**config.mk**
```make
export PLATFORM = ihp-sg13g2
export DESIGN_NAME = v_mem_seq_flat
export DESIGN_NICKNAME = d
export VERILOG_FILES = /design/src/rtl/v_mem_seq_pkg.sv /design/src/rtl/v_mem_seq_if.sv /design/src/rtl/v_mem_seq_agen.sv /design/src/rtl/v_mem_seq.sv /design/src/flat_wrapper.sv
export SDC_FILE = /design/constraint.sdc
export NUM_CORES = 1
export LEC_CHECK = 0
export BUFFER_PORTS_ARGS = -buffer_cell sg13g2_buf_4
export CELL_PAD_IN_SITES_DETAIL_PLACEMENT = 1
export CELL_PAD_IN_SITES_GLOBAL_PLACEMENT = 2
export CORE_MARGIN = 18
export CORE_UTILIZATION = 25
export CTS_BUF_LIST = sg13g2_buf_2 sg13g2_buf_4 sg13g2_buf_8
export DETAILED_ROUTE_END_ITERATION = 8
export HOLD_SLACK_MARGIN = 0.08
export PLACE_DENSITY_LB_ADDON = 0.1
export SYNTH_ARGS = -nofsm -noshare
export SYNTH_HDL_FRONTEND = slang
export SYNTH_SLANG_ARGS = --single-unit
```
**constraint.sdc**
```tcl
create_clock -name core_clk -period 3.35 [get_ports core_clk]
set_clock_uncertainty 0.1 [all_clocks]
set_input_delay 0.335 -clock core_clk [delete_from_list [all_inputs] [get_ports core_clk]]
set_output_delay 0.335 -clock core_clk [all_outputs]
set_load 0.02 [all_outputs]
```
**src/rtl/v_mem_seq_pkg.sv**
```systemverilog
// Shared types and constants for the vector load/store sequencer.
package v_mem_seq_pkg;

  localparam int NUM_BANKS = 4;
  localparam int BANK_BITS = 2;

  localparam int DM_BITS_DEF  = 14;
  localparam int DM_WIDTH_DEF = 32;
  localparam int VL_BITS_DEF  = 6;

  typedef enum logic [1:0] {
    IDLE,
    ISSUE,
    DRAIN,
    DONE
  } state_e;

  typedef enum logic {
    ROW,
    ELEM
  } mode_e;

  function automatic logic [NUM_BANKS-1:0] bank_onehot(input logic [BANK_BITS-1:0] bank);
    return NUM_BANKS'(1) << bank;
  endfunction

endpackage

```
**src/rtl/v_mem_seq_if.sv**
```systemverilog
// Bus bundle between vector core, sequencer and 4-bank data memory.
// Optional perf counters appear when V_MEM_SEQ_PERF_EN is defined.
interface v_mem_seq_if #(
  parameter int DATAMEM_BITS  = v_mem_seq_pkg::DM_BITS_DEF,
  parameter int DATAMEM_WIDTH = v_mem_seq_pkg::DM_WIDTH_DEF,
  parameter int VL_BITS       = v_mem_seq_pkg::VL_BITS_DEF
);
  localparam int NB = v_mem_seq_pkg::NUM_BANKS;

  logic                     start;
  logic                     is_store;
  logic                     strided;
  logic [DATAMEM_BITS-1:0]  base_addr;
  logic [DATAMEM_BITS-1:0]  stride;
  logic [VL_BITS-1:0]       vl;

  logic                     st_valid;
  logic [DATAMEM_WIDTH-1:0] st_data [NB];
  logic                     st_ready;

  logic                     ld_valid;
  logic [NB-1:0]            ld_mask;
  logic [DATAMEM_WIDTH-1:0] ld_data [NB];

  logic                     busy;
  logic                     done;

  logic [DATAMEM_BITS-1:0]  data_addr;
  logic [3:0]               dm_write [NB];
  logic [DATAMEM_WIDTH-1:0] data_in  [NB];
  logic [DATAMEM_WIDTH-1:0] data_out [NB];

`ifdef V_MEM_SEQ_PERF_EN
  logic [31:0]              perf_beats;
  logic [31:0]              perf_stalls;
`endif

  // Sequencer side.
  modport slave (
    input  start, is_store, strided, base_addr, stride, vl,
    input  st_valid, st_data, data_out,
    output st_ready, ld_valid, ld_mask, ld_data, busy, done,
    output data_addr, dm_write, data_in
`ifdef V_MEM_SEQ_PERF_EN
    , output perf_beats, perf_stalls
`endif
  );

  // Core/memory side.
  modport master (
    output start, is_store, strided, base_addr, stride, vl,
    output st_valid, st_data, data_out,
    input  st_ready, ld_valid, ld_mask, ld_data, busy, done,
    input  data_addr, dm_write, data_in
`ifdef V_MEM_SEQ_PERF_EN
    , input perf_beats, perf_stalls
`endif
  );

endinterface

```
**src/rtl/v_mem_seq_agen.sv**
```systemverilog
// Beat/element counter with wrapping address accumulator and bank-enable
// generation (row tail mask or single element bank).
module v_mem_seq_agen import v_mem_seq_pkg::*; #(
  parameter int ADDR_BITS = DM_BITS_DEF,
  parameter int VL_BITS   = VL_BITS_DEF
)(
  input  logic                 i_clk,
  input  logic                 i_rst,
  input  logic                 i_load,
  input  logic                 i_advance,
  input  logic                 i_row_mode,
  input  logic [ADDR_BITS-1:0] i_base,
  input  logic [ADDR_BITS-1:0] i_step,
  input  logic [VL_BITS-1:0]   i_vl,
  output logic [ADDR_BITS-1:0] o_addr,
  output logic [NUM_BANKS-1:0] o_bank_en,
  output logic                 o_last
);
  // One extra bit so 4n can reach vl rounded up without overflow.
  localparam int CNT_BITS = VL_BITS + 1;

  logic [ADDR_BITS-1:0] r_addr;
  logic [ADDR_BITS-1:0] r_step;
  logic                 r_row;
  logic [VL_BITS-1:0]   r_vl;
  logic [CNT_BITS-1:0]  r_elem;

  logic [CNT_BITS-1:0]  w_inc;
  logic [CNT_BITS-1:0]  w_vl;
  logic [NUM_BANKS-1:0] w_tail;

  always_ff @(posedge i_clk or posedge i_rst) begin
    if (i_rst) begin
      r_addr <= '0;
      r_step <= '0;
      r_row  <= 1'b0;
      r_vl   <= '0;
      r_elem <= '0;
    end else if (i_load) begin
      r_addr <= i_base;
      r_step <= i_row_mode ? ADDR_BITS'(NUM_BANKS) : i_step;
      r_row  <= i_row_mode;
      r_vl   <= i_vl;
      r_elem <= '0;
    end else if (i_advance) begin
      r_addr <= r_addr + r_step;
      r_elem <= r_elem + w_inc;
    end
  end

  assign w_inc = r_row ? CNT_BITS'(NUM_BANKS) : CNT_BITS'(1);
  assign w_vl  = {1'b0, r_vl};

  always_comb begin
    w_tail = '0;
    for (int i = 0; i < NUM_BANKS; i++) begin
      w_tail[i] = (r_elem + CNT_BITS'(i)) < w_vl;
    end
  end

  assign o_addr    = r_addr;
  assign o_last    = (r_elem + w_inc) >= w_vl;
  assign o_bank_en = r_row ? w_tail : bank_onehot(r_addr[BANK_BITS-1:0]);

endmodule

```
**src/rtl/v_mem_seq.sv**
```systemverilog
// Vector load/store sequencer: splits one vector command into bank beats.
// Define V_MEM_SEQ_PERF_EN to add beat and store-stall counters.
module v_mem_seq import v_mem_seq_pkg::*; #(
  parameter int DATAMEM_BITS  = DM_BITS_DEF,
  parameter int DATAMEM_WIDTH = DM_WIDTH_DEF,
  parameter int VL_BITS       = VL_BITS_DEF
)(
  input  logic        core_clk,
  input  logic        rst,
  v_mem_seq_if.slave  bus
);

  state_e                   r_state;
  state_e                   w_next;
  logic                     r_is_store;
  mode_e                    r_mode;

  logic                     w_start_ok;
  logic                     w_row_start;
  logic                     w_issue;
  logic                     w_last;
  logic [DATAMEM_BITS-1:0]  w_step;
  logic [DATAMEM_BITS-1:0]  w_addr;
  logic [NUM_BANKS-1:0]     w_bank_en;
  logic [NUM_BANKS-1:0]     w_we_bank;
  logic [DATAMEM_WIDTH-1:0] w_elem_data;

  logic                     r_ld_valid;
  mode_e                    r_ld_mode;
  logic [NUM_BANKS-1:0]     r_ld_mask;
  logic [BANK_BITS-1:0]     r_ld_bank;

  assign w_start_ok  = (r_state == IDLE) && bus.start;
  assign w_row_start = !bus.strided && (bus.base_addr[BANK_BITS-1:0] == '0);
  assign w_step      = bus.strided ? bus.stride : DATAMEM_BITS'(1);

  v_mem_seq_agen #(
    .ADDR_BITS (DATAMEM_BITS),
    .VL_BITS   (VL_BITS)
  ) u_agen (
    .i_clk      (core_clk),
    .i_rst      (rst),
    .i_load     (w_start_ok),
    .i_advance  (w_issue),
    .i_row_mode (w_row_start),
    .i_base     (bus.base_addr),
    .i_step     (w_step),
    .i_vl       (bus.vl),
    .o_addr     (w_addr),
    .o_bank_en  (w_bank_en),
    .o_last     (w_last)
  );

  // NOTE: sequential state uses non-blocking assignments so every flop
  // samples pre-edge values regardless of process evaluation order.
  always_ff @(posedge core_clk or posedge rst) begin
    if (rst) begin
      r_state    <= IDLE;
      r_is_store <= 1'b0;
      r_mode     <= ROW;
    end else begin
      r_state <= w_next;
      if (w_start_ok) begin
        r_is_store <= bus.is_store;
        r_mode     <= w_row_start ? ROW : ELEM;
      end
    end
  end

  // NOTE: every signal gets a default before the case so no path leaves it
  // unassigned, which would otherwise infer a latch.
  always_comb begin
    w_next   = r_state;
    w_issue  = 1'b0;
    bus.busy = 1'b0;
    bus.done = 1'b0;
    case (r_state)
      IDLE: begin
        if (bus.start) w_next = (bus.vl == '0) ? DONE : ISSUE;
      end
      ISSUE: begin
        bus.busy = 1'b1;
        w_issue  = r_is_store ? bus.st_valid : 1'b1;
        if (w_issue && w_last) w_next = r_is_store ? DONE : DRAIN;
      end
      DRAIN, DONE: begin
        bus.busy = 1'b1;
        bus.done = 1'b1;
        w_next   = IDLE;
      end
      default: w_next = IDLE;
    endcase
  end

  // Store path: write enables and data are gated so idle/stall cycles drive 0.
  assign w_elem_data   = bus.st_data[0];
  assign w_we_bank     = (w_issue && r_is_store) ? w_bank_en : '0;
  assign bus.st_ready  = w_issue && r_is_store;
  assign bus.data_addr = w_addr;

  always_comb begin
    for (int i = 0; i < NUM_BANKS; i++) begin
      bus.dm_write[i] = {4{w_we_bank[i]}};
      bus.data_in[i]  = '0;
      if (w_we_bank[i]) bus.data_in[i] = (r_mode == ROW) ? bus.st_data[i] : w_elem_data;
    end
  end

  // Load beat context registered to line up with the 1-cycle memory read.
  always_ff @(posedge core_clk or posedge rst) begin
    if (rst) begin
      r_ld_valid <= 1'b0;
      r_ld_mode  <= ROW;
      r_ld_mask  <= '0;
      r_ld_bank  <= '0;
    end else begin
      r_ld_valid <= w_issue && !r_is_store;
      if (w_issue && !r_is_store) begin
        r_ld_mode <= r_mode;
        r_ld_mask <= w_bank_en;
        r_ld_bank <= w_addr[BANK_BITS-1:0];
      end
    end
  end

  assign bus.ld_valid = r_ld_valid;

  always_comb begin
    bus.ld_mask = '0;
    for (int i = 0; i < NUM_BANKS; i++) bus.ld_data[i] = '0;
    if (r_ld_valid) begin
      if (r_ld_mode == ROW) begin
        bus.ld_mask = r_ld_mask;
        for (int i = 0; i < NUM_BANKS; i++) begin
          if (r_ld_mask[i]) bus.ld_data[i] = bus.data_out[i];
        end
      end else begin
        bus.ld_mask    = NUM_BANKS'(1);
        bus.ld_data[0] = bus.data_out[r_ld_bank];
      end
    end
  end

`ifdef V_MEM_SEQ_PERF_EN
  logic [31:0] r_perf_beats;
  logic [31:0] r_perf_stalls;

  always_ff @(posedge core_clk or posedge rst) begin
    if (rst) begin
      r_perf_beats  <= '0;
      r_perf_stalls <= '0;
    end else begin
      if (w_issue) r_perf_beats <= r_perf_beats + 32'd1;
      if ((r_state == ISSUE) && r_is_store && !bus.st_valid)
        r_perf_stalls <= r_perf_stalls + 32'd1;
    end
  end

  assign bus.perf_beats  = r_perf_beats;
  assign bus.perf_stalls = r_perf_stalls;
`endif

endmodule

```
**src/flat_wrapper.sv**
```systemverilog
// flat-port wrapper written by rule: the top's interface ports become plain ports
module v_mem_seq_flat import v_mem_seq_pkg::*;
#(
  parameter int DATAMEM_BITS  = DM_BITS_DEF,
  parameter int DATAMEM_WIDTH = DM_WIDTH_DEF,
  parameter int VL_BITS       = VL_BITS_DEF
)
  (core_clk, rst, bus_start, bus_is_store, bus_strided, bus_base_addr, bus_stride, bus_vl, bus_st_valid, bus_st_data, bus_data_out, bus_st_ready, bus_ld_valid, bus_ld_mask, bus_ld_data, bus_busy, bus_done, bus_data_addr, bus_dm_write, bus_data_in);
  v_mem_seq_if #(.DATAMEM_BITS(DATAMEM_BITS), .DATAMEM_WIDTH(DATAMEM_WIDTH), .VL_BITS(VL_BITS)) bus_i ();
  input  logic core_clk;
  input  logic rst;
  input wire logic [$bits(bus_i.start)-1:0] bus_start;
  input wire logic [$bits(bus_i.is_store)-1:0] bus_is_store;
  input wire logic [$bits(bus_i.strided)-1:0] bus_strided;
  input wire logic [$bits(bus_i.base_addr)-1:0] bus_base_addr;
  input wire logic [$bits(bus_i.stride)-1:0] bus_stride;
  input wire logic [$bits(bus_i.vl)-1:0] bus_vl;
  input wire logic [$bits(bus_i.st_valid)-1:0] bus_st_valid;
  input wire logic [$bits(bus_i.st_data)-1:0] bus_st_data;
  input wire logic [$bits(bus_i.data_out)-1:0] bus_data_out;
  output wire logic [$bits(bus_i.st_ready)-1:0] bus_st_ready;
  output wire logic [$bits(bus_i.ld_valid)-1:0] bus_ld_valid;
  output wire logic [$bits(bus_i.ld_mask)-1:0] bus_ld_mask;
  output wire logic [$bits(bus_i.ld_data)-1:0] bus_ld_data;
  output wire logic [$bits(bus_i.busy)-1:0] bus_busy;
  output wire logic [$bits(bus_i.done)-1:0] bus_done;
  output wire logic [$bits(bus_i.data_addr)-1:0] bus_data_addr;
  output wire logic [$bits(bus_i.dm_write)-1:0] bus_dm_write;
  output wire logic [$bits(bus_i.data_in)-1:0] bus_data_in;
  assign bus_i.start = bus_start;
  assign bus_i.is_store = bus_is_store;
  assign bus_i.strided = bus_strided;
  assign bus_i.base_addr = bus_base_addr;
  assign bus_i.stride = bus_stride;
  assign bus_i.vl = bus_vl;
  assign bus_i.st_valid = bus_st_valid;
  assign bus_i.st_data = {>>{bus_st_data}};
  assign bus_i.data_out = {>>{bus_data_out}};
  assign bus_st_ready = bus_i.st_ready;
  assign bus_ld_valid = bus_i.ld_valid;
  assign bus_ld_mask = bus_i.ld_mask;
  assign bus_ld_data = {>>{bus_i.ld_data}};
  assign bus_busy = bus_i.busy;
  assign bus_done = bus_i.done;
  assign bus_data_addr = bus_i.data_addr;
  assign bus_dm_write = {>>{bus_i.dm_write}};
  assign bus_data_in = {>>{bus_i.data_in}};
  v_mem_seq #(.DATAMEM_BITS(DATAMEM_BITS), .DATAMEM_WIDTH(DATAMEM_WIDTH), .VL_BITS(VL_BITS)) u_core (.core_clk(core_clk), .rst(rst), .bus(bus_i));
endmodule
```
==> run_results.csv, run 1 <==
group,metric,value,unit
cts,cts_tree,"built",
timing,hold_viol,0,
synth,synth_warnings,1,
placement,place_area,21200,um^2
power_and_ir_drop,p_seq_frac,0.232,
critical_path,critPathMaxFanout,8,
timing,worstMarginPinSlew,410,ps
cts,postCtsHoldBufs,0,
timing,relSlewSlack,0.837,
global_routing,track_usage,0.127,
detailed_routing,drt-total-wl,70200,um
cts,cts_buffers,9,
placement,place_inst,1647,
synth,synthMuxAreaShare,0.111,
global_routing,grt_start_max_net_pins,9,
power_and_ir_drop,power.share.clock,0.058,
timing,fin_tns_setup,0,ps
critical_path,r2r_start,"u_core.u_agen.r_elem[0]$_DFFE_PP0P_",
finish,drive_gt1_frac,0.371,
detailed_routing,first_iter_violations,506,
floorplanning,core_area,51600,um^2
power_and_ir_drop,leakagePower,1920,nW
hold_path,min_to,"u_core.r_ld_mask[2]$_DFFE_PP0P_",
hold_path,worstHoldStart,"u_core.r_ld_mask[2]$_DFFE_PP0P_",
synth,yosys.area.top_type,"dfrbpq_1",
power_and_ir_drop,power,6.49,mW
critical_path,r2r_slack,1270,ps
floorplanning,dieArea,69600,um^2
critical_path,cpLargestDelayFamily,"buffers and inverters",
detailed_routing,wire_per_inst,42.3,um
detailed_routing,drc,0,
run,cap_violations,0,
floorplanning,die_x,264,um
outcome,status,"complete, no violations",
global_routing,grt_pass1_wl,95900,um
detailed_routing,first_pass_iters,5,
critical_path,path_cells,"buf_1, buf_2, nand2_1, o21ai_1, a21o_1, a221oi_1, o21ai_1, nand3_1, a21oi_1, mux2_1, nand2b_1, buf_4, buf_1, inv_1, buf_4",
hold_path,hold-path-cell-count,2,
synth,synth_flop_cell,"dfrbpq_1",
cts,ctsResizeCount,0,
finish,diodes,0,
synth,synth-seq-cells,54,
cts,htree_levels,3,
floorplanning,row_count,60,
global_routing,antenna_found_initial,0,
timing,grt_setup_unrepaired,"no",
cts,clock-sinks,54,
synth,synth_compound_area_frac,0.224,
finish,final_cells,1658,
timing,slew_viol_final,0,
power_and_ir_drop,switchingPower,2.86,mW
floorplanning,ios,590,
timing,setup_viol,0,
cts,clk_pin_slew_worst_paths,30,ps
synth,synth_comb_area_leader,"simple AND/OR/NAND/NOR gates",
global_routing,grt_pass1_vias,10500,
synth,synth.distinct_cells,40,
critical_path,crit_slowest_cell,"dfrbpq_1",
cts,cts_root_buffer,"buf_8",
power_and_ir_drop,powerDensity,303,nW/um^2
critical_path,critPathBufInv,6,
floorplanning,die_y,264,um
synth,seq_area_frac_synth,0.204,
critical_path,cp-end-kind,"output port",
synth,syn_inst,1058,
synth,synth_top_area_share,0.204,
detailed_routing,viasPerCell,6.04,
finish,area_growth,65.1,%
critical_path,arrival,2480,ps
synth,synth-xor-area-share,0.0201,
global_routing,grt_remaining_overflow,0,
critical_path,reg2reg_to,"u_core.r_state[1]$_DFFE_PP0P_",
finish,nets,1954,
critical_path,max_stage_delay,250,ps
synth,syn_area,13000,um^2
synth,avgSynthCellArea,12.3,um^2
critical_path,critPathKind,"reg2out",
cts,cts_setup_buffers,0,
timing,min_period_over_period,0.871,
power_and_ir_drop,p_int,3.63,mW
timing,fmax,343,MHz
power_and_ir_drop,swShare,0.440,
critical_path,startpoint_type,"register",
placement,port_buffers,589,
floorplanning,nWellTaps,0,
synth,synth.area.top_cells,"dfrbpq_1 (20%), and2_1 (10%), a21oi_1 (9.9%)",
detailed_routing,via_count,10000,
cts,cts_buffer_depth,2,
power_and_ir_drop,pwr-share-comb,0.711,
power_and_ir_drop,vdd_drop_max,4110,uV
critical_path,r2r_cells,11,
critical_path,critPathRequiredTime,2910,ps
detailed_routing,ant_nets,0,
cts,insertion_delay,180,ps
placement,place_hpwl,63100,um
placement,place_congestion,0.601,
finish,fin_area,21400,um^2
timing,drv_fanout,0,
hold_path,hold_class,"reg2reg",
synth,yosys.area_share.simple,0.331,
synth,syn_nets,1354,
floorplanning,initial_core_util,0.251,
timing,layout_min_cycle_time,2920,ps
## per-stage QoR
stage	util	setup slack, ps	hold WS (ps)
final	0.415	433	205
after global routing	0.415	150	209
after CTS	0.415	403	206
after detailed placement	0.411	622	202
after global placement	0.411	742	197
after floorplan	-	1290	180
## area by class of cell
class,instances,area [um^2]
multi-input cells,844,8900
inverters,42,230
clock buffers,9,212
clock inverters,2,10.9
repair buffers,707,9420
flip-flops and latches,54,2650
fillers,3835,30200
## power by group through the flow
stage               clock network [mW]  registers, mW  logic (mW)
floorplan                            0           1.43        2.99
global placement                     0           1.51        4.61
detailed placement                   0           1.52        4.61
CTS                              0.383           1.51        4.63
global route                     0.408           1.54        4.98
finish                           0.374           1.50        4.61
## kinds of logic after synthesis
logic type,Yosys count
AOI/OAI and AO/OA,295
muxes,44
buffers and inverters,160
and+or+nand+nor,487
DFF,54
xor gates and xnor gates,18
## tightest hold or removal path, stage by stage (launching register included)
cell and delay, ps:
dfrbpq_1 180, nor2_1 60, a21oi_1 30
## sequential cells by signal, indices dropped and copies added, names as in the netlist
register              count
u_core.u_agen.r_row       1
u_core.r_ld_mode          1
u_core.r_ld_bank          2
u_core.u_agen.r_step     14
u_core.u_agen.r_vl        6
u_core.r_ld_mask          4
u_core.u_agen.o_addr     14
u_core.u_agen.r_elem      7
u_core.bus.ld_valid       1
u_core.r_mode             1
u_core.r_state            2
u_core.r_is_store         1
## worst max path at each step
stage	start	endpoint	slack, ps	depth (start not counted)
floorplan	u_core.u_agen.r_vl[0]$_DFFE_PP0P_	bus_dm_write[10]	1290	14
global placement	u_core.u_agen.r_elem[1]$_DFFE_PP0P_	bus_dm_write[8]	740	15
detailed placement	u_core.u_agen.r_elem[1]$_DFFE_PP0P_	bus_dm_write[8]	620	15
CTS	u_core.u_agen.r_elem[1]$_DFFE_PP0P_	bus_dm_write[8]	400	15
global route	u_core.u_agen.r_elem[1]$_DFFE_PP0P_	bus_dm_write[9]	150	15
finish	u_core.u_agen.r_elem[1]$_DFFE_PP0P_	bus_dm_write[8]	430	15
## synthesized netlist by cell type, types with 2 or more instances
master / number
buf_16: 5
a22oi_1: 47
nand3b_1: 5
a21o_1: 10
or2_2: 2
buf_4: 7
xnor2_1: 10
dfrbpq_1: 54
mux2_1: 11
nand2_1: 68
xor2_1: 8
nor3_1: 17
a21oi_1: 142
nand3_1: 30
nor2b_1: 40
and3_1: 2
nor2_1: 50
a21oi_2: 4
buf_1: 85
nand2b_1: 106
buf_8: 4
and2_1: 143
inv_1: 41
o21ai_1: 76
or2_1: 7
nor4_1: 3
buf_2: 17
a221oi_1: 16
nand4_1: 3
mux4_1: 32
or3_1: 4
## placed cells by master, fill, tap and decap left out, drive strengths merged, types with 41 or more instances in the layout
cell	count
buf	716
a21oi	146
and2	144
nand2b	107
o21ai	76
nand2	69
dfrbpq	54
nor2	50
a22oi	47
inv	44
nor2b	41
## metal layers
layer   share of wire  routed length (um)  up-vias  GRT usage
Metal5         0.0052                 363        -    0.00234
Metal4          0.019                1350       10    0.00230
Metal3           0.50               35300      157      0.226
Metal2           0.47               33100     4969      0.281
Metal1              -                   -     4886          -
(Power assumes the default switching activity.)
==> inputs of run 2 (changes only) <==
Settings changed: SYNTH_HIERARCHICAL set to 1.
==> run_results.csv, run 2 <==
group,metric,value,unit
cts,cts_tree,"built",
timing,setup_viol,0,
cts,insertion_delay,180,ps
detailed_routing,ant_nets,0,
finish,final_cell_mix,"buf_4 (589), and2_1 (151), nand2b_1 (110)",
detailed_routing,drt-total-wl,66700,um
global_routing,track_usage,0.125,
finish,area_growth,67.9,%
detailed_routing,wire_per_inst,40.3,um
synth,syn_nets,1344,
finish,drive_gt1_frac,0.422,
finish,final_common_cell,"buf_4",
critical_path,crit_start,"u_core/u_agen/r_elem[2]$_DFFE_PP0P_",
placement,port_buffers,589,
critical_path,reg2reg_to,"u_core/u_agen/o_addr[13]$_DFFE_PP0P_",
synth,yosys.area.top_type,"dfrbpq_1",
timing,drv_fanout,0,
timing,layout_min_cycle_time,2930,ps
hold_path,hold_class,"reg2reg",
floorplanning,row_count,59,
floorplanning,die_x,260,um
cts,cts_buffer_depth,2,
timing,min_period_over_period,0.874,
power_and_ir_drop,leakagePower,1840,nW
detailed_routing,first_iter_violations,477,
power_and_ir_drop,vdd_drop_max,4090,uV
synth,syn_area,12600,um^2
outcome,status,"complete, no violations",
run,cap_violations,0,
power_and_ir_drop,power,5.49,mW
cts,clk_pin_slew_worst_paths,30,ps
critical_path,r2r_cells,11,
finish,diodes,0,
critical_path,critPathRequiredTime,2910,ps
floorplanning,ios,590,
timing,relSlewSlack,0.855,
global_routing,grt_pass1_vias,9992,
synth,synth.distinct_cells,34,
global_routing,grt_start_max_net_pins,9,
synth,synth_flop_cell,"dfrbpq_1",
global_routing,grt_pass1_wl,91700,um
timing,hold_viol,0,
floorplanning,initial_core_util,0.252,
cts,cts_setup_buffers,0,
detailed_routing,drc,0,
critical_path,r2r_start,"u_core/u_agen/o_addr[0]$_DFFE_PP0P_",
synth,synth-seq-cells,54,
timing,fmax,342,MHz
synth,synth_warnings,5,
floorplanning,nWellTaps,0,
placement,place_hpwl,60500,um
cts,cts_buffers,9,
global_routing,antenna_found_initial,0,
detailed_routing,via_count,9499,
cts,ctsResizeCount,0,
critical_path,cp-end-kind,"output port",
detailed_routing,first_pass_iters,5,
cts,clock-sinks,54,
power_and_ir_drop,p_seq_frac,0.270,
timing,slew_viol_final,0,
global_routing,grt_remaining_overflow,0,
cts,postCtsHoldBufs,0,
critical_path,cp-endpoint,"bus_data_in[95]",
synth,seq_area_frac_synth,0.211,
critical_path,critPathMaxFanout,8,
timing,grt_setup_unrepaired,"no",
floorplanning,dieArea,67700,um^2
cts,htree_levels,3,
power_and_ir_drop,pwr-share-comb,0.663,
floorplanning,die_y,260,um
power_and_ir_drop,p_int,3.10,mW
detailed_routing,viasPerCell,5.74,
synth,synth_top_area_share,0.211,
timing,fin_tns_setup,0,ps
synth,avgSynthCellArea,12.0,um^2
finish,nets,1950,
power_and_ir_drop,swShare,0.434,
synth,synth_common_cells,"and2_1 (151), nand2b_1 (110), nand2_1 (94), o21ai_1 (92), a21oi_2 (89)",
power_and_ir_drop,powerDensity,260,nW/um^2
critical_path,startpoint_type,"register",
synth,synth.most_common_cell,"and2_1",
critical_path,arrival,2490,ps
timing,worstMarginPinSlew,362,ps
floorplanning,core_area,49900,um^2
power_and_ir_drop,power.share.clock,0.066,
hold_path,worstHoldStart,"u_core/r_ld_mask[3]$_DFFE_PP0P_",
power_and_ir_drop,switchingPower,2.38,mW
critical_path,critPathKind,"reg2out",
critical_path,r2r_slack,1190,ps
placement,place_congestion,0.710,
cts,cts_root_buffer,"buf_8",
synth,syn_inst,1048,
synth,synth.area.top_cells,"dfrbpq_1 (21%), and2_1 (11%), a21oi_2 (10%)",
run 2: cells by family (layout without fill, tap and decap cells):
| logic type | after synthesis | count (layout) | synth area share |
|---|---|---|---|
| AND/OR/NAND/NOR | 461 | 461 | 0.319 |
| buffers and inverters | 171 | 777 | 0.111 |
| AO/OA/AOI/OAI | 285 | 285 | 0.258 |
| flip-flops | 54 | 54 | 0.211 |
| XOR/XNOR | 35 | 35 | 0.0404 |
| multiplexers | 42 | 42 | 0.0607 |
run 2: worst max-delay path: stages, from the launching register on:
cell and delay [ps]:
dfrbpq_1 210, buf_1 140, nand2b_1 180, o21ai_1 70
a21oi_1 80, a221oi_1 140, a21oi_1 110, nor2_1 110
a21o_1 130, o21ai_1 70, nor3_1 130, o21ai_1 90
o21ai_1 80, nand2_2 250, buf_1 260, a21oi_1 130
buf_4 130
run 2: power by group through the flow:
stage                     Clock [mW]  Sequential, mW  Combinational (mW)
after global placement             0            1.50                3.63
final                          0.364            1.48                3.64
after CTS                      0.372            1.49                3.65
after detailed placement           0            1.50                3.63
after global routing           0.394            1.53                3.95
after floorplan                    0            1.44                2.26
run 2: cell type report:
type / count / area, um^2
Fill cell: 3681 / 28800
Timing Repair Buffer: 693 / 9310
Inverter: 73 / 397
Sequential cell: 54 / 2650
Clock buffer: 9 / 212
Clock inverter: 2 / 10.9
Multi-Input combinational cell: 823 / 8520
run 2: metal layers:
layer   track usage  vias up  wire length [um]  part of all wire
Metal1            -     4709                 -                 -
Metal2        0.276     4636             31600              0.47
Metal3        0.228      152             34100              0.51
Metal4            0        2               967             0.015
Metal5            0        -                 4          0.000060
run 2: worst min-delay path by stage:
stage	endpoint	slack, ps	cells past startpoint
detailed placement	u_core/r_ld_mask[3]$_DFFE_PP0P_	210	1
floorplan	u_core/r_ld_bank[0]$_DFFE_PP0P_	200	2
finish	u_core/r_ld_mask[3]$_DFFE_PP0P_	220	1
CTS	u_core/r_is_store$_DFFE_PP0P_	200	3
global placement	u_core/r_ld_mask[1]$_DFFE_PP0P_	210	1
global route	u_core/u_agen/o_addr[11]$_DFFE_PP0P_	210	3
run 2: metrics by stage:
stage	std cells	hold WS, ps	cell area (um^2)	util	worst slack (ps)
5_1_grt	1654	208	21100	0.423	127
3_5_place_dp	1643	214	20900	0.418	600
2_1_floorplan	1048	197	12600	-	1100
6_report	1654	220	21100	0.423	423
4_1_cts	1654	200	21100	0.423	392
3_3_place_gp	1643	210	20900	0.418	622
